===== src/rtl/seven_seg_scanner_pkg.sv =====
// Shared constants and types for the multiplexed seven-segment scanner.
// Segment and anode constants are active-low; segment order is {g,f,e,d,c,b,a}.
package seven_seg_pkg;

  localparam int unsigned SEG_W   = 7;
  localparam int unsigned AN_W    = 4;
  localparam int unsigned DIGIT_W = 4;
  localparam int unsigned IDX_W   = 2;

  localparam logic [SEG_W-1:0] SEG_0    = 7'b1000000;
  localparam logic [SEG_W-1:0] SEG_1    = 7'b1111001;
  localparam logic [SEG_W-1:0] SEG_2    = 7'b0100100;
  localparam logic [SEG_W-1:0] SEG_3    = 7'b0110000;
  localparam logic [SEG_W-1:0] SEG_4    = 7'b0011001;
  localparam logic [SEG_W-1:0] SEG_5    = 7'b0010010;
  localparam logic [SEG_W-1:0] SEG_6    = 7'b0000010;
  localparam logic [SEG_W-1:0] SEG_7    = 7'b1111000;
  localparam logic [SEG_W-1:0] SEG_8    = 7'b0000000;
  localparam logic [SEG_W-1:0] SEG_9    = 7'b0010000;
  localparam logic [SEG_W-1:0] SEG_DASH = 7'b0111111;
  localparam logic [SEG_W-1:0] SEG_OFF  = 7'b1111111;

  localparam logic [AN_W-1:0] AN_OFF = 4'b1111;

  // Scan phase within a slot; BLANK is the ghosting guard interval.
  typedef logic [0:0] scan_state_t;
  localparam scan_state_t BLANK = 1'b0;
  localparam scan_state_t DRIVE = 1'b1;

  // Per-frame copy of the display request, taken at the start of the idx=0 slot.
  typedef struct packed {
    logic [DIGIT_W-1:0] digit1;
    logic [DIGIT_W-1:0] digit2;
    logic [DIGIT_W-1:0] digit3;
    logic [DIGIT_W-1:0] digit4;
    logic [AN_W-1:0]    blink;
  } frameSnap_t;

  // idx 0 is the leftmost digit, which sits on an[3].
  function automatic logic [AN_W-1:0] anodeFor(input logic [IDX_W-1:0] idx);
    return ~(AN_W'(4'b1000) >> idx);
  endfunction

endpackage


===== src/rtl/seven_seg_scanner_if.sv =====
// Display request from the mode logic (digits, blink mask) and the board pin outputs.
interface seven_seg_scanner_if;
  import seven_seg_pkg::*;

  logic [DIGIT_W-1:0] digit1;
  logic [DIGIT_W-1:0] digit2;
  logic [DIGIT_W-1:0] digit3;
  logic [DIGIT_W-1:0] digit4;
  logic [AN_W-1:0]    blink;
  logic [AN_W-1:0]    an;
  logic [SEG_W-1:0]   seg;
  logic               dp;

  modport master (
    output digit1, digit2, digit3, digit4, blink,
    input  an, seg, dp
  );

  modport slave (
    input  digit1, digit2, digit3, digit4, blink,
    output an, seg, dp
  );
endinterface


===== src/rtl/seven_seg_scanner_bcd_to_seg.sv =====
// Combinational BCD to active-low seven-segment decoder; codes 10-15 render as a dash.
module bcd_to_seg
  import seven_seg_pkg::*;
(
  input  logic [DIGIT_W-1:0] value,
  output logic [SEG_W-1:0]   seg_c
);

  always_comb begin
    seg_c = SEG_DASH;
    case (value)
      4'd0:    seg_c = SEG_0;
      4'd1:    seg_c = SEG_1;
      4'd2:    seg_c = SEG_2;
      4'd3:    seg_c = SEG_3;
      4'd4:    seg_c = SEG_4;
      4'd5:    seg_c = SEG_5;
      4'd6:    seg_c = SEG_6;
      4'd7:    seg_c = SEG_7;
      4'd8:    seg_c = SEG_8;
      4'd9:    seg_c = SEG_9;
      default: seg_c = SEG_DASH;
    endcase
  end

endmodule


===== src/rtl/seven_seg_scanner.sv =====
// Four-digit time-multiplexed common-anode driver with per-slot guard blanking and blink.
// Build option: define LEADING_ZERO_BLANK_EN to blank digit1 when its frame value is 0.
module seven_seg_scanner
  import seven_seg_pkg::*;
#(
  parameter int unsigned CLK_HZ       = 50_000_000,
  parameter int unsigned SCAN_HZ      = 4000,
  parameter int unsigned BLANK_CYCLES = 64,
  parameter int unsigned BLINK_HZ     = 2
) (
  input logic               clk,
  input logic               rst_n,
  seven_seg_scanner_if.slave disp
);

  localparam int unsigned SLOT_CYCLES = CLK_HZ / SCAN_HZ;
  localparam int unsigned BLINK_HALF  = CLK_HZ / (2 * BLINK_HZ);
  localparam int unsigned SLOT_W      = $clog2(SLOT_CYCLES);
  localparam int unsigned BLINK_W     = $clog2(BLINK_HALF);

  logic [SLOT_W-1:0]  slotCnt,    slotCntNext;
  logic [IDX_W-1:0]   idx,        idxNext;
  logic [BLINK_W-1:0] blinkCnt,   blinkCntNext;
  logic               blinkPhase, blinkPhaseNext;
  logic               phaseCap,   phaseCapNext;
  frameSnap_t         snap,       snapNext;
  scan_state_t        state,      stateNext;
  logic [AN_W-1:0]    anReg,      anNext;
  logic [SEG_W-1:0]   segReg,     segNext;
  logic               dpReg;

  logic [DIGIT_W-1:0] selDigit;
  logic               selBlink;
  logic               hideSlot;
  logic               lzHide;
  logic [SEG_W-1:0]   decSeg;

  // Counters, frame snapshot and slot-start phase capture.
  always_comb begin
    slotCntNext    = slotCnt + SLOT_W'(1);
    idxNext        = idx;
    blinkCntNext   = blinkCnt + BLINK_W'(1);
    blinkPhaseNext = blinkPhase;
    phaseCapNext   = phaseCap;
    snapNext       = snap;

    if (slotCnt == SLOT_W'(SLOT_CYCLES - 1)) begin
      slotCntNext = '0;
      idxNext     = idx + IDX_W'(1);
    end

    if (blinkCnt == BLINK_W'(BLINK_HALF - 1)) begin
      blinkCntNext   = '0;
      blinkPhaseNext = ~blinkPhase;
    end

    // A toggle landing on the slot-start edge is already in blinkPhase here.
    if (slotCnt == '0) begin
      phaseCapNext = blinkPhase;
      if (idx == '0) begin
        snapNext.digit1 = disp.digit1;
        snapNext.digit2 = disp.digit2;
        snapNext.digit3 = disp.digit3;
        snapNext.digit4 = disp.digit4;
        snapNext.blink  = disp.blink;
      end
    end
  end

  // Digit and blink bit for the slot the outputs are about to show.
  always_comb begin
    selDigit = snapNext.digit1;
    selBlink = snapNext.blink[3];
    case (idxNext)
      2'd0: begin selDigit = snapNext.digit1; selBlink = snapNext.blink[3]; end
      2'd1: begin selDigit = snapNext.digit2; selBlink = snapNext.blink[2]; end
      2'd2: begin selDigit = snapNext.digit3; selBlink = snapNext.blink[1]; end
      2'd3: begin selDigit = snapNext.digit4; selBlink = snapNext.blink[0]; end
      default: begin selDigit = snapNext.digit1; selBlink = snapNext.blink[3]; end
    endcase
  end

  bcd_to_seg u_dec (
    .value (selDigit),
    .seg_c (decSeg)
  );

`ifdef LEADING_ZERO_BLANK_EN
  assign lzHide = (idxNext == '0) && (snapNext.digit1 == '0);
`else
  assign lzHide = 1'b0;
`endif

  assign hideSlot = (selBlink && !phaseCapNext) || lzHide;

  // Slot FSM: phase follows the slot counter; outputs are computed for the next cycle.
  always_comb begin
    stateNext = state;
    anNext    = AN_OFF;
    segNext   = SEG_OFF;

    case (state)
      BLANK:   if (slotCntNext >= SLOT_W'(BLANK_CYCLES)) stateNext = DRIVE;
      DRIVE:   if (slotCntNext <  SLOT_W'(BLANK_CYCLES)) stateNext = BLANK;
      default: stateNext = BLANK;
    endcase

    if ((stateNext == DRIVE) && !hideSlot) begin
      anNext  = anodeFor(idxNext);
      segNext = decSeg;
    end
  end

  always_ff @(posedge clk or negedge rst_n) begin
    if (!rst_n) begin
      slotCnt    <= '0;
      idx        <= '0;
      blinkCnt   <= '0;
      blinkPhase <= 1'b1;
      phaseCap   <= 1'b1;
      snap       <= '0;
      state      <= BLANK;
      anReg      <= AN_OFF;
      segReg     <= SEG_OFF;
      dpReg      <= 1'b1;
    end else begin
      slotCnt    <= slotCntNext;
      idx        <= idxNext;
      blinkCnt   <= blinkCntNext;
      blinkPhase <= blinkPhaseNext;
      phaseCap   <= phaseCapNext;
      snap       <= snapNext;
      state      <= stateNext;
      anReg      <= anNext;
      segReg     <= segNext;
      dpReg      <= 1'b1;
    end
  end

  assign disp.an  = anReg;
  assign disp.seg = segReg;
  assign disp.dp  = dpReg;

endmodule


===== src/flat_wrapper.sv =====
// flat-port wrapper written by rule: the top's interface ports become plain ports
module seven_seg_scanner_flat import seven_seg_pkg::*;
#(
  parameter int unsigned CLK_HZ       = 50_000_000,
  parameter int unsigned SCAN_HZ      = 4000,
  parameter int unsigned BLANK_CYCLES = 64,
  parameter int unsigned BLINK_HZ     = 2
)
  (clk, rst_n, disp_digit1, disp_digit2, disp_digit3, disp_digit4, disp_blink, disp_an, disp_seg, disp_dp);
  seven_seg_scanner_if disp_i ();
  input logic clk;
  input logic rst_n;
  input wire logic [$bits(disp_i.digit1)-1:0] disp_digit1;
  input wire logic [$bits(disp_i.digit2)-1:0] disp_digit2;
  input wire logic [$bits(disp_i.digit3)-1:0] disp_digit3;
  input wire logic [$bits(disp_i.digit4)-1:0] disp_digit4;
  input wire logic [$bits(disp_i.blink)-1:0] disp_blink;
  output wire logic [$bits(disp_i.an)-1:0] disp_an;
  output wire logic [$bits(disp_i.seg)-1:0] disp_seg;
  output wire logic [$bits(disp_i.dp)-1:0] disp_dp;
  assign disp_i.digit1 = disp_digit1;
  assign disp_i.digit2 = disp_digit2;
  assign disp_i.digit3 = disp_digit3;
  assign disp_i.digit4 = disp_digit4;
  assign disp_i.blink = disp_blink;
  assign disp_an = disp_i.an;
  assign disp_seg = disp_i.seg;
  assign disp_dp = disp_i.dp;
  seven_seg_scanner #(.CLK_HZ(CLK_HZ), .SCAN_HZ(SCAN_HZ), .BLANK_CYCLES(BLANK_CYCLES), .BLINK_HZ(BLINK_HZ)) u_core (.clk(clk), .rst_n(rst_n), .disp(disp_i));
endmodule

===== config.mk =====
export PLATFORM = asap7
export DESIGN_NAME = seven_seg_scanner_flat
export DESIGN_NICKNAME = d
export VERILOG_FILES = /design/src/rtl/seven_seg_scanner_pkg.sv /design/src/rtl/seven_seg_scanner_if.sv /design/src/rtl/seven_seg_scanner_bcd_to_seg.sv /design/src/rtl/seven_seg_scanner.sv /design/src/flat_wrapper.sv
export SDC_FILE = /design/constraint.sdc
export NUM_CORES = 1
export LEC_CHECK = 0
export BUFFER_PORTS_ARGS = -buffer_cell BUFx2_ASAP7_75t_R
export CAP_MARGIN = 20
export CORE_AREA = 1 1 12.4 12.6
export CORNER = BC
export DETAILED_ROUTE_END_ITERATION = 10
export DIE_AREA = 0 0 13.4 13.6
export SYNTH_ARGS = -nofsm -noshare
export SYNTH_HDL_FRONTEND = slang
export SYNTH_HIERARCHICAL = 1
export SYNTH_MINIMUM_KEEP_SIZE = 0
export SYNTH_SLANG_ARGS = --single-unit

===== constraint.sdc =====
# times in ps, capacitances in fF
create_clock -name clk -period 570 [get_ports clk]
set_clock_uncertainty 15 [all_clocks]
set_input_delay 28.5 -clock clk [delete_from_list [all_inputs] [get_ports clk]]
set_output_delay 28.5 -clock clk [all_outputs]
set_load 0.5 [all_outputs]

==> impl_metrics.toml, run 1 <==
[logic_synthesis]
synth_top_area_frac = 0.4863
ys_seq_area_frac = 0.4863
synth_cell_type_count = 32
syn_area_um2 = 56.91
yosysTopAreaCell = "DFFASRHQNx1"
postSynthAreaPerCell_um2 = 0.1551
synth-warning-count = 34
synthTopCellsByArea = "DFFASRHQNx1 (49%), XOR2x2 (5.6%), OA21x2 (3.6%)"
synthCells = 367
synth-seq-cells = 73

[drt]
wl_m4_um = 70
post-route-drc-count = 0
first_iter_violations = 60
ant_nets = 0
highest_layer = "M5"
wl_m3_um = 463
wl_per_cell_um = 1.651
m2Wirelength_um = 423
via_count = 3791
drt_pass1_iterations = 2
drt-total-wl_um = 994
avgViaCountPerCell = 6.297

[clock_tree]
cts-htree-levels = 3
clkLatencyLatePin_ps = 48
clk_pin_slew_ps = 20
clock_sinks = 73
cts_buffer_depth = 2
cts_tree = "built"
cts_resized = 0
cts_made_buffers = 9
clockRootBuffer = "BUFx4"

[pwr]
pwr-share-seq = 0.445
comb_power_share = 0.110
p_int_uw = 206.7
power.leakage_nw = 33.53
pwr-share-clk = 0.445
power_uw = 303.6
swShare = 0.3192
p_per_area_nw_per_um2 = 4401
p_switching_uw = 96.91
ir_drop_mv = 1.587

[critical_path]
cp_max_fo = 32
criticalPathCategory = "reg -> reg"
critPathArrivalTime_ps = 444
required_ps = 599
startpoint_type = "flip-flop"
end_kind = "flip-flop"

[sta]
tightestPinTransition_ps = 195.0
finalMaxSlewViolations = 0
slew_headroom = 0.3907
finalHoldViolations = 0
period_share = 0.7290
fmax_mhz = 2407
fin_crit_ps = 415.5
setup_viol = 0
fin_tns_setup_ps = 0
rsz0062_at_grt = "false"

[floorplan]
dieArea_um2 = 182.2
dieHeight_um = 13.60
ioPinCount = 34
die_x_um = 13.40
start_util = 0.4425
core_um2 = 128.6
fp-row-count = 42

[grt]
grt_pass1_vias = 3564
track_usage = 0.07225
grt_first_pass_wirelength_um = 1655
grt_overflow = 0
grt_max_degree = 44

[place]
gp_congestion = 0.5398
portBuffers = 32
dp_hpwl_um = 691.5

[layout]
final_common_cell = "BUFx2"
mostFrequentLayoutCells = "BUFx2 (75), TIEHIx1 (74), DFFASRHQNx1 (73)"
drive_gt1_frac = 0.3803
n_antenna_cell = 0
fillers = 685
nNetsFinal = 535
syn_to_final_growth_pct = 21.24

[flow_run]
maxCapViolations = 0

[worst_hold_path]
min_path_type = "in -> reg"

[outcome]
status = "completed"
stage by stage:
stage | utilization | setup WS (ps) | std cells | hold slack [ps] | instance area, um2
global placement | 0.4972 | 169.4 | 543 | 26.26 | 63.93
global route | 0.5365 | 139.3 | 602 | 0.1570 | 68.99
detailed placement | 0.4972 | 162.5 | 543 | 26.13 | 63.93
finish | 0.5365 | 154.5 | 602 | 2.635 | 68.99
CTS | 0.5348 | 157.2 | 599 | 0.4501 | 68.77
floorplan | - | 227.2 | 440 | -12.29 | 60.10
cells in the mapped netlist:
cell,instances
XOR2x2,20
OA21x2,20
AOI211x1,3
AO221x1,3
AND2x4,2
OR3x1,19
BUFx3,1
AND5x1,1
OR4x1,11
AO32x1,2
AND3x1,18
AOI22x1,1
NAND2x1,15
OA222x2,1
BUFx2,13
OR2x6,1
INVx1,37
AOI21x1,5
OR2x2,20
TIEHIx1,1
AND4x1,9
OA211x2,7
XNOR2x2,5
OR5x1,6
AO21x1,18
OAI21x1,14
NOR2x1,11
AND2x2,21
OA31x2,6
DFFASRHQNx1,73
NOR3x1,1
AO31x2,2
power groups by stage:
stage               clock network, mW  registers (mW)  logic [mW]
floorplan                           0           0.139      0.0180
global placement                    0           0.139      0.0267
detailed placement                  0           0.139      0.0268
CTS                             0.137           0.135      0.0328
global route                    0.144           0.135      0.0355
finish                          0.135           0.135      0.0334
kinds of logic after synthesis:
kind of cell / count (synthesis) / synth area share
compound gates: 82 / 0.1747
other cells: 1 / 0.0007686
simple gates: 135 / 0.2211
buf+inv: 51 / 0.04663
xor+xnor: 25 / 0.07046
flops: 73 / 0.4863
per-layer routing:
metal | vias to the layer above | global-route usage
M1 | 1483 | -
M3 | 150 | 0.1354
M6 | 0 | 0
M2 | 2127 | 0.1697
M7 | - | 0
M5 | 0 | 0.03265
M4 | 31 | 0.01868
area by class of cell:
type                       count  area (um2)  share of cell area
clock inverter                 6      0.7727             0.01120
clock buffer                  10       1.152             0.01669
tie                           74       3.237             0.04691
inverter                      37       1.618             0.02346
tap                           84       2.449             0.03550
sequential                    73       27.67              0.4011
multi-input combinational    242       26.54              0.3846
timing repair buffer          76       5.555             0.08052
path summary, 6_finish.rpt:
| kind | startpoint | endpoint | slack, ps | cells past startpoint |
|---|---|---|---|---|
| setup / recovery | u_core/slotCnt[11] | u_core/disp.seg[3] | 154 | 11 |
| hold / removal | disp_digit4[3] | u_core/snap[7] | 3 | 4 |
| setup reg to reg | u_core/slotCnt[11] | u_core/disp.seg[3] | 154 | 11 |
| hold reg to reg | u_core/snap[8] | u_core/snap[8] | 27 | 1 |
| max in group asynchronous | rst_n | u_core/disp.seg[2] | 458 | 5 |
| min in group asynchronous | rst_n | u_core/disp.seg[5] | 10 | 5 |
state kept, by name, summed over array words and instances, names as in the netlist:
register           flops
u_core/disp.seg        7
u_core/phaseCap        1
u_core/slotCnt        14
u_core/blinkCnt       24
u_core/snap           20
u_core/idx             2
u_core/disp.an         4
u_core/blinkPhase      1
timing repair:
| action | in CTS | in global routing |
|---|---|---|
| endpoints found under the setup margin | 0 | 0 |
| endpoints found under the hold margin | 50 | 3 |
| setup buffers | 0 | 0 |
| hold buffers | 40 | 3 |
worst max-delay path: stages (launching register included):
cell         delay [ps]
DFFASRHQNx1          55
AND4x1               31
NAND2x1              29
OR3x1                97
NAND2x1              31
OA211x2              25
OA31x2               27
INVx1                17
AND4x1               19
OR4x1                23
OR2x2                16
AO21x1               15
No activity file was read; power rests on OpenSTA's default activity.
==> run 2: changes to the inputs <==
--- a/config.mk
+++ b/config.mk
@@ -11,6 +11,7 @@
 export CORNER = BC
 export DETAILED_ROUTE_END_ITERATION = 10
 export DIE_AREA = 0 0 13.4 13.6
+export PLACE_DENSITY = 0.66
 export SYNTH_ARGS = -nofsm -noshare
 export SYNTH_HDL_FRONTEND = slang
 export SYNTH_HIERARCHICAL = 1
==> constraint.sdc (replaced) <==
# times in ps, capacitances in fF
create_clock -name clk -period 380 [get_ports clk]
set_clock_uncertainty 15 [all_clocks]
set_input_delay 19 -clock clk [delete_from_list [all_inputs] [get_ports clk]]
set_output_delay 19 -clock clk [all_outputs]
set_load 0.5 [all_outputs]
==> impl_metrics.toml, run 2 (same netlist as run 1, synthesis figures left out) <==
[outcome]
status = "completed"

[layout]
final_core_util = 0.5430
largest_reg_flops = 24
mostFrequentLayoutCells = "BUFx2 (84), TIEHIx1 (74), DFFASRHQNx1 (73)"
syn_to_final_growth_pct = 22.70
fillers = 687
final_area_um2 = 69.82
nNetsFinal = 549
drive_gt1_frac = 0.3966
final_common_cell = "BUFx2"
top_regs = "u_core/blinkCnt: 24 flops, u_core/snap: 20 flops, u_core/slotCnt: 14 flops"
n_antenna_cell = 0
layoutNonFillerInstCount = 616
largest_register = "u_core/blinkCnt"

[critical_path]
worst_path_max_delay_cell = "DFFASRHQNx1"
crit_chain = "AND4x1 -> NAND2x1 -> OR3x1 -> BUFx6f -> NAND2x1 -> OA211x2 -> OA31x2 -> INVx1 -> AND3x1 -> OR4x1 -> OR2x2 -> AO21x1"
reg2regPathDepth = 12
startpoint_type = "flip-flop"
cp-startpoint = "u_core/slotCnt[12]"
slowest_delay_ps = 58
cp_max_fo = 32
criticalPathCategory = "reg -> reg"
end_kind = "flip-flop"
critPathArrivalTime_ps = 373
required_ps = 408
crit_top_cell = "NAND2x1"
reg2reg_from = "u_core/slotCnt[12]"

[clock_tree]
cts-htree-levels = 3
cts_made_buffers = 9
clock_sinks = 73
cts_tree = "built"
clkLatencyLatePin_ps = 47
clockRootBuffer = "BUFx4"
cts_setup_buffers = 0
cts_buffer_depth = 2
clk_pin_slew_ps = 17

[place]
portBuffers = 32
gp_congestion = 0.5799
dp_cells = 552
dp_hpwl_um = 715.7
dpl_worst_slack_ps = 39.01
dpl-instance-area_um2 = 64.78

[grt]
grt_first_pass_wirelength_um = 1708
grt_max_degree = 52
track_usage = 0.07342
grt_overflow = 0
grt_pass1_vias = 3745

[pwr]
ir_drop_mv = 2.138
power_uw = 437.3
power.leakage_nw = 35.07
p_per_area_nw_per_um2 = 6263

[sta]
finalHoldViolations = 0
fmax_mhz = 2899
holdWs_ps = 3.917
period_share = 0.9079
slew_headroom = 0.4135
fin_crit_ps = 345.0
setup_ws_ps = 35.00
rsz0062_at_grt = "false"
tightestPinTransition_ps = 187.7
fin_tns_setup_ps = 0
finalMaxSlewViolations = 0
setup_viol = 0

[floorplan]
start_util = 0.4425
ioPinCount = 34
core_um2 = 128.6
die_x_um = 13.40
dieArea_um2 = 182.2
fp-row-count = 42
dieHeight_um = 13.60

[drt]
ant_nets = 0
drt-total-wl_um = 995
drt_pass1_iterations = 3
wl_per_cell_um = 1.615
avgViaCountPerCell = 6.258
first_iter_violations = 113
via_count = 3855
post-route-drc-count = 0

[flow_run]
maxCapViolations = 0

[worst_hold_path]
min_path_type = "in -> async"
## run 2: changes by cell type in the layout (fill, tap and decap cells not counted), sizes merged
cell     previous run  this run
INV                42        39
CKINVDC             1         0
BUF                86       104
## run 2: cell type report
type                       instances  area, um2  share of cell area
clock inverter                     2     0.1604            0.002297
sequential                        73      27.67              0.3963
clock buffer                      14      1.385             0.01984
tap                               84      2.449             0.03508
tie                               74      3.237             0.04636
multi-input combinational        242      26.54              0.3800
inverter                          37      1.618             0.02318
timing repair buffer              90      6.765             0.09689
## run 2: report_power, final
group | total [mW] | internal (mW) | switching, mW
logic | 0.0504 | 0.0237 | 0.0267
clock network | 0.183 | 0.0845 | 0.0989
registers | 0.204 | 0.201 | 0.00221
## run 2: critical path, delay by kind of cell, from the launching register on
family,cells,cell delay (ps)
AND/OR/NAND/NOR,7,156
AO/OA/AOI/OAI,3,64
buffers and inverters,2,37
flip-flops,1,58
## run 2: final timing paths
kind                                      end  slack (ps)
setup reg to reg           u_core/disp.seg[3]          35
min in group clk              u_core/snap[13]           4
hold reg to reg                u_core/snap[8]          26
setup / recovery           u_core/disp.seg[3]          35
max in group asynchronous  u_core/blinkCnt[7]         264
hold / removal                 u_core/snap[1]           4
## run 2: timing repair
action | CTS | global route
hold buffers | 47 | 1
endpoints found under the hold margin | 32 | 1
resized for setup | 0 | 0
## run 2: per-layer routing
metal / GRT usage / up-vias / wire length [um]
M1: - / 1511 / -
M2: 0.1690 / 2160 / 419
M3: 0.1411 / 156 / 478
M4: 0.01978 / 28 / 63
M5: 0.03172 / 0 / 33
M6: 0 / 0 / 0
M7: 0 / - / 0
==> run 3: changes to the inputs <==
--- a/config.mk
+++ b/config.mk
@@ -11,7 +11,9 @@
 export CORNER = BC
 export DETAILED_ROUTE_END_ITERATION = 10
 export DIE_AREA = 0 0 13.4 13.6
+export GPL_ROUTABILITY_DRIVEN = 0
 export PLACE_DENSITY = 0.66
+export SETUP_SLACK_MARGIN = 40.0
 export SYNTH_ARGS = -nofsm -noshare
 export SYNTH_HDL_FRONTEND = slang
 export SYNTH_HIERARCHICAL = 1
==> impl_metrics.toml, run 3 (same netlist as run 1, synthesis figures left out) <==
[place]
dp_hpwl_um = 711.2
dp_cells = 553
portBuffers = 32

[pwr]
power_uw = 446.8
power.leakage_nw = 37.50
ir_drop_mv = 1.820
p_per_area_nw_per_um2 = 6261

[critical_path]
required_ps = 407
crit_top_cell = "OR4x1"
crit_family = "simple AND/OR/NAND/NOR gates"
slowest_delay_ps = 48
cp_max_fo = 8
startpoint_type = "flip-flop"
critPathArrivalTime_ps = 364
reg2reg_from = "u_core/slotCnt[7]"
worst_path_max_delay_cell = "DFFASRHQNx1"
path_buf_inv = 0
end_kind = "flip-flop"
criticalPathCategory = "reg -> reg"
crit_chain = "OR4x1 -> OR4x2 -> OR3x1 -> XNOR2x2 -> OA211x2 -> OA31x2 -> OR2x6 -> AND2x4 -> OR4x1 -> OR2x2 -> AO21x1"
cp-startpoint = "u_core/slotCnt[7]"

[floorplan]
die_x_um = 13.40
fp-row-count = 42
dieHeight_um = 13.60
start_util = 0.4425
core_um2 = 128.6
dieArea_um2 = 182.2
ioPinCount = 34

[drt]
avgViaCountPerCell = 6.271
wl_per_cell_um = 1.583
post-route-drc-count = 0
drt-total-wl_um = 999
drt_pass1_iterations = 2
first_iter_violations = 55
ant_nets = 0
via_count = 3957

[grt]
grt_max_degree = 55
grt_pass1_vias = 3669
grt_first_pass_wirelength_um = 1676
track_usage = 0.07113
grt_overflow = 0

[layout]
largest_register = "u_core/blinkCnt"
nNetsFinal = 565
top_regs = "u_core/blinkCnt: 24 flops, u_core/snap: 20 flops, u_core/slotCnt: 14 flops"
mostFrequentLayoutCells = "BUFx2 (80), TIEHIx1 (74), DFFASRHQNx1 (73)"
final_common_cell = "BUFx2"
fillers = 662
syn_to_final_growth_pct = 25.39
drive_gt1_frac = 0.4205
largest_reg_flops = 24
layoutNonFillerInstCount = 631
n_antenna_cell = 0

[clock_tree]
cts_tree = "built"
cts_buffer_depth = 2
clkLatencyLatePin_ps = 46
clockRootBuffer = "BUFx4"
clk_pin_slew_ps = 16
cts_made_buffers = 9
cts-htree-levels = 3
clock_sinks = 73

[sta]
finalMaxSlewViolations = 0
holdWs_ps = -3.633
tightestPinTransition_ps = 204.0
slew_headroom = 0.3625
setup_viol = 0
finalHoldViolations = 8
period_share = 0.8855
rsz0062_at_grt = "true"
fmax_mhz = 2972
fin_crit_ps = 336.5
fin_tns_setup_ps = 0

[flow_run]
maxCapViolations = 0

[worst_hold_path]
min_path_type = "in -> async"

[outcome]
violations = "negative hold slack"
status = "finished, violations left"
-- run 3: cell types whose count changed in the layout (fill, tap and decap cells not counted), moves of 2 or more --
cell / previous run / this run
INVx1: 37 / 35
BUFx3: 9 / 27
BUFx2: 84 / 80
INVx2: 0 / 2
-- run 3: final cells by class --
type / instances / area [um2] / share of cell area
tie cells: 74 / 3.237 / 0.04536
well taps: 84 / 2.449 / 0.03433
flip-flops and latches: 73 / 27.67 / 0.3878
clock buffers: 13 / 1.473 / 0.02064
repair buffers: 106 / 8.165 / 0.1144
multi-input cells: 242 / 26.56 / 0.3723
clock inverters: 2 / 0.1458 / 0.002043
inverters: 37 / 1.648 / 0.02309
-- run 3: worst paths after layout --
kind | end | slack, ps | cells after the start
worst max-delay path | u_core/disp.seg[3] | 44 | 11
worst min-delay path | u_core/snap[11] | -4 | 1
worst max register to register | u_core/disp.seg[3] | 44 | 11
worst min register to register | u_core/snap[10] | 26 | 1
max in group asynchronous | u_core/blinkPhase | 274 | 1
min in group clk | u_core/snap[3] | 3 | 4
-- run 3: stage by stage --
stage / worst slack, ps / utilization / instance area [um2]
6_report: 43.52 / 0.5549 / 71.35
2_1_floorplan: 41.85 / - / 60.11
4_1_cts: 40.18 / 0.5461 / 70.23
3_3_place_gp: 33.29 / 0.5041 / 64.82
3_5_place_dp: 29.16 / 0.5041 / 64.82
5_1_grt: 37.79 / 0.5549 / 71.35
-- run 3: worst register-to-register path, stage delays in order (launching register included) --
cell	delay, ps
DFFASRHQNx1	48
OR4x1	32
OR4x2	40
OR3x1	25
XNOR2x2	28
OA211x2	31
OA31x2	24
OR2x6	23
AND2x4	14
OR4x1	22
OR2x2	16
AO21x1	16
-- run 3: timing repair --
action | in CTS | in global routing
gates resized for setup | 0 | 4
setup buffers | 5 | 12
pin swaps | 0 | 9
hold buffers | 46 | 0
endpoints found under the setup margin | 5 | 5
hold endpoints to repair | 20 | 0
-- run 3: power breakdown --
part	switching, mW	leakage, nW	internal (mW)
registers	0.00231	8.21	0.201
clock network	0.0966	1.25	0.0952
logic	0.0269	28.0	0.0244
-- run 3: layer usage --
metal	vias to the layer above	track usage	wire length, um
M3	176	0.1376	493
M7	-	0	0
M1	1542	-	-
M4	29	0.02022	71
M6	0	0	0
M2	2210	0.1667	403
M5	0	0.02472	31
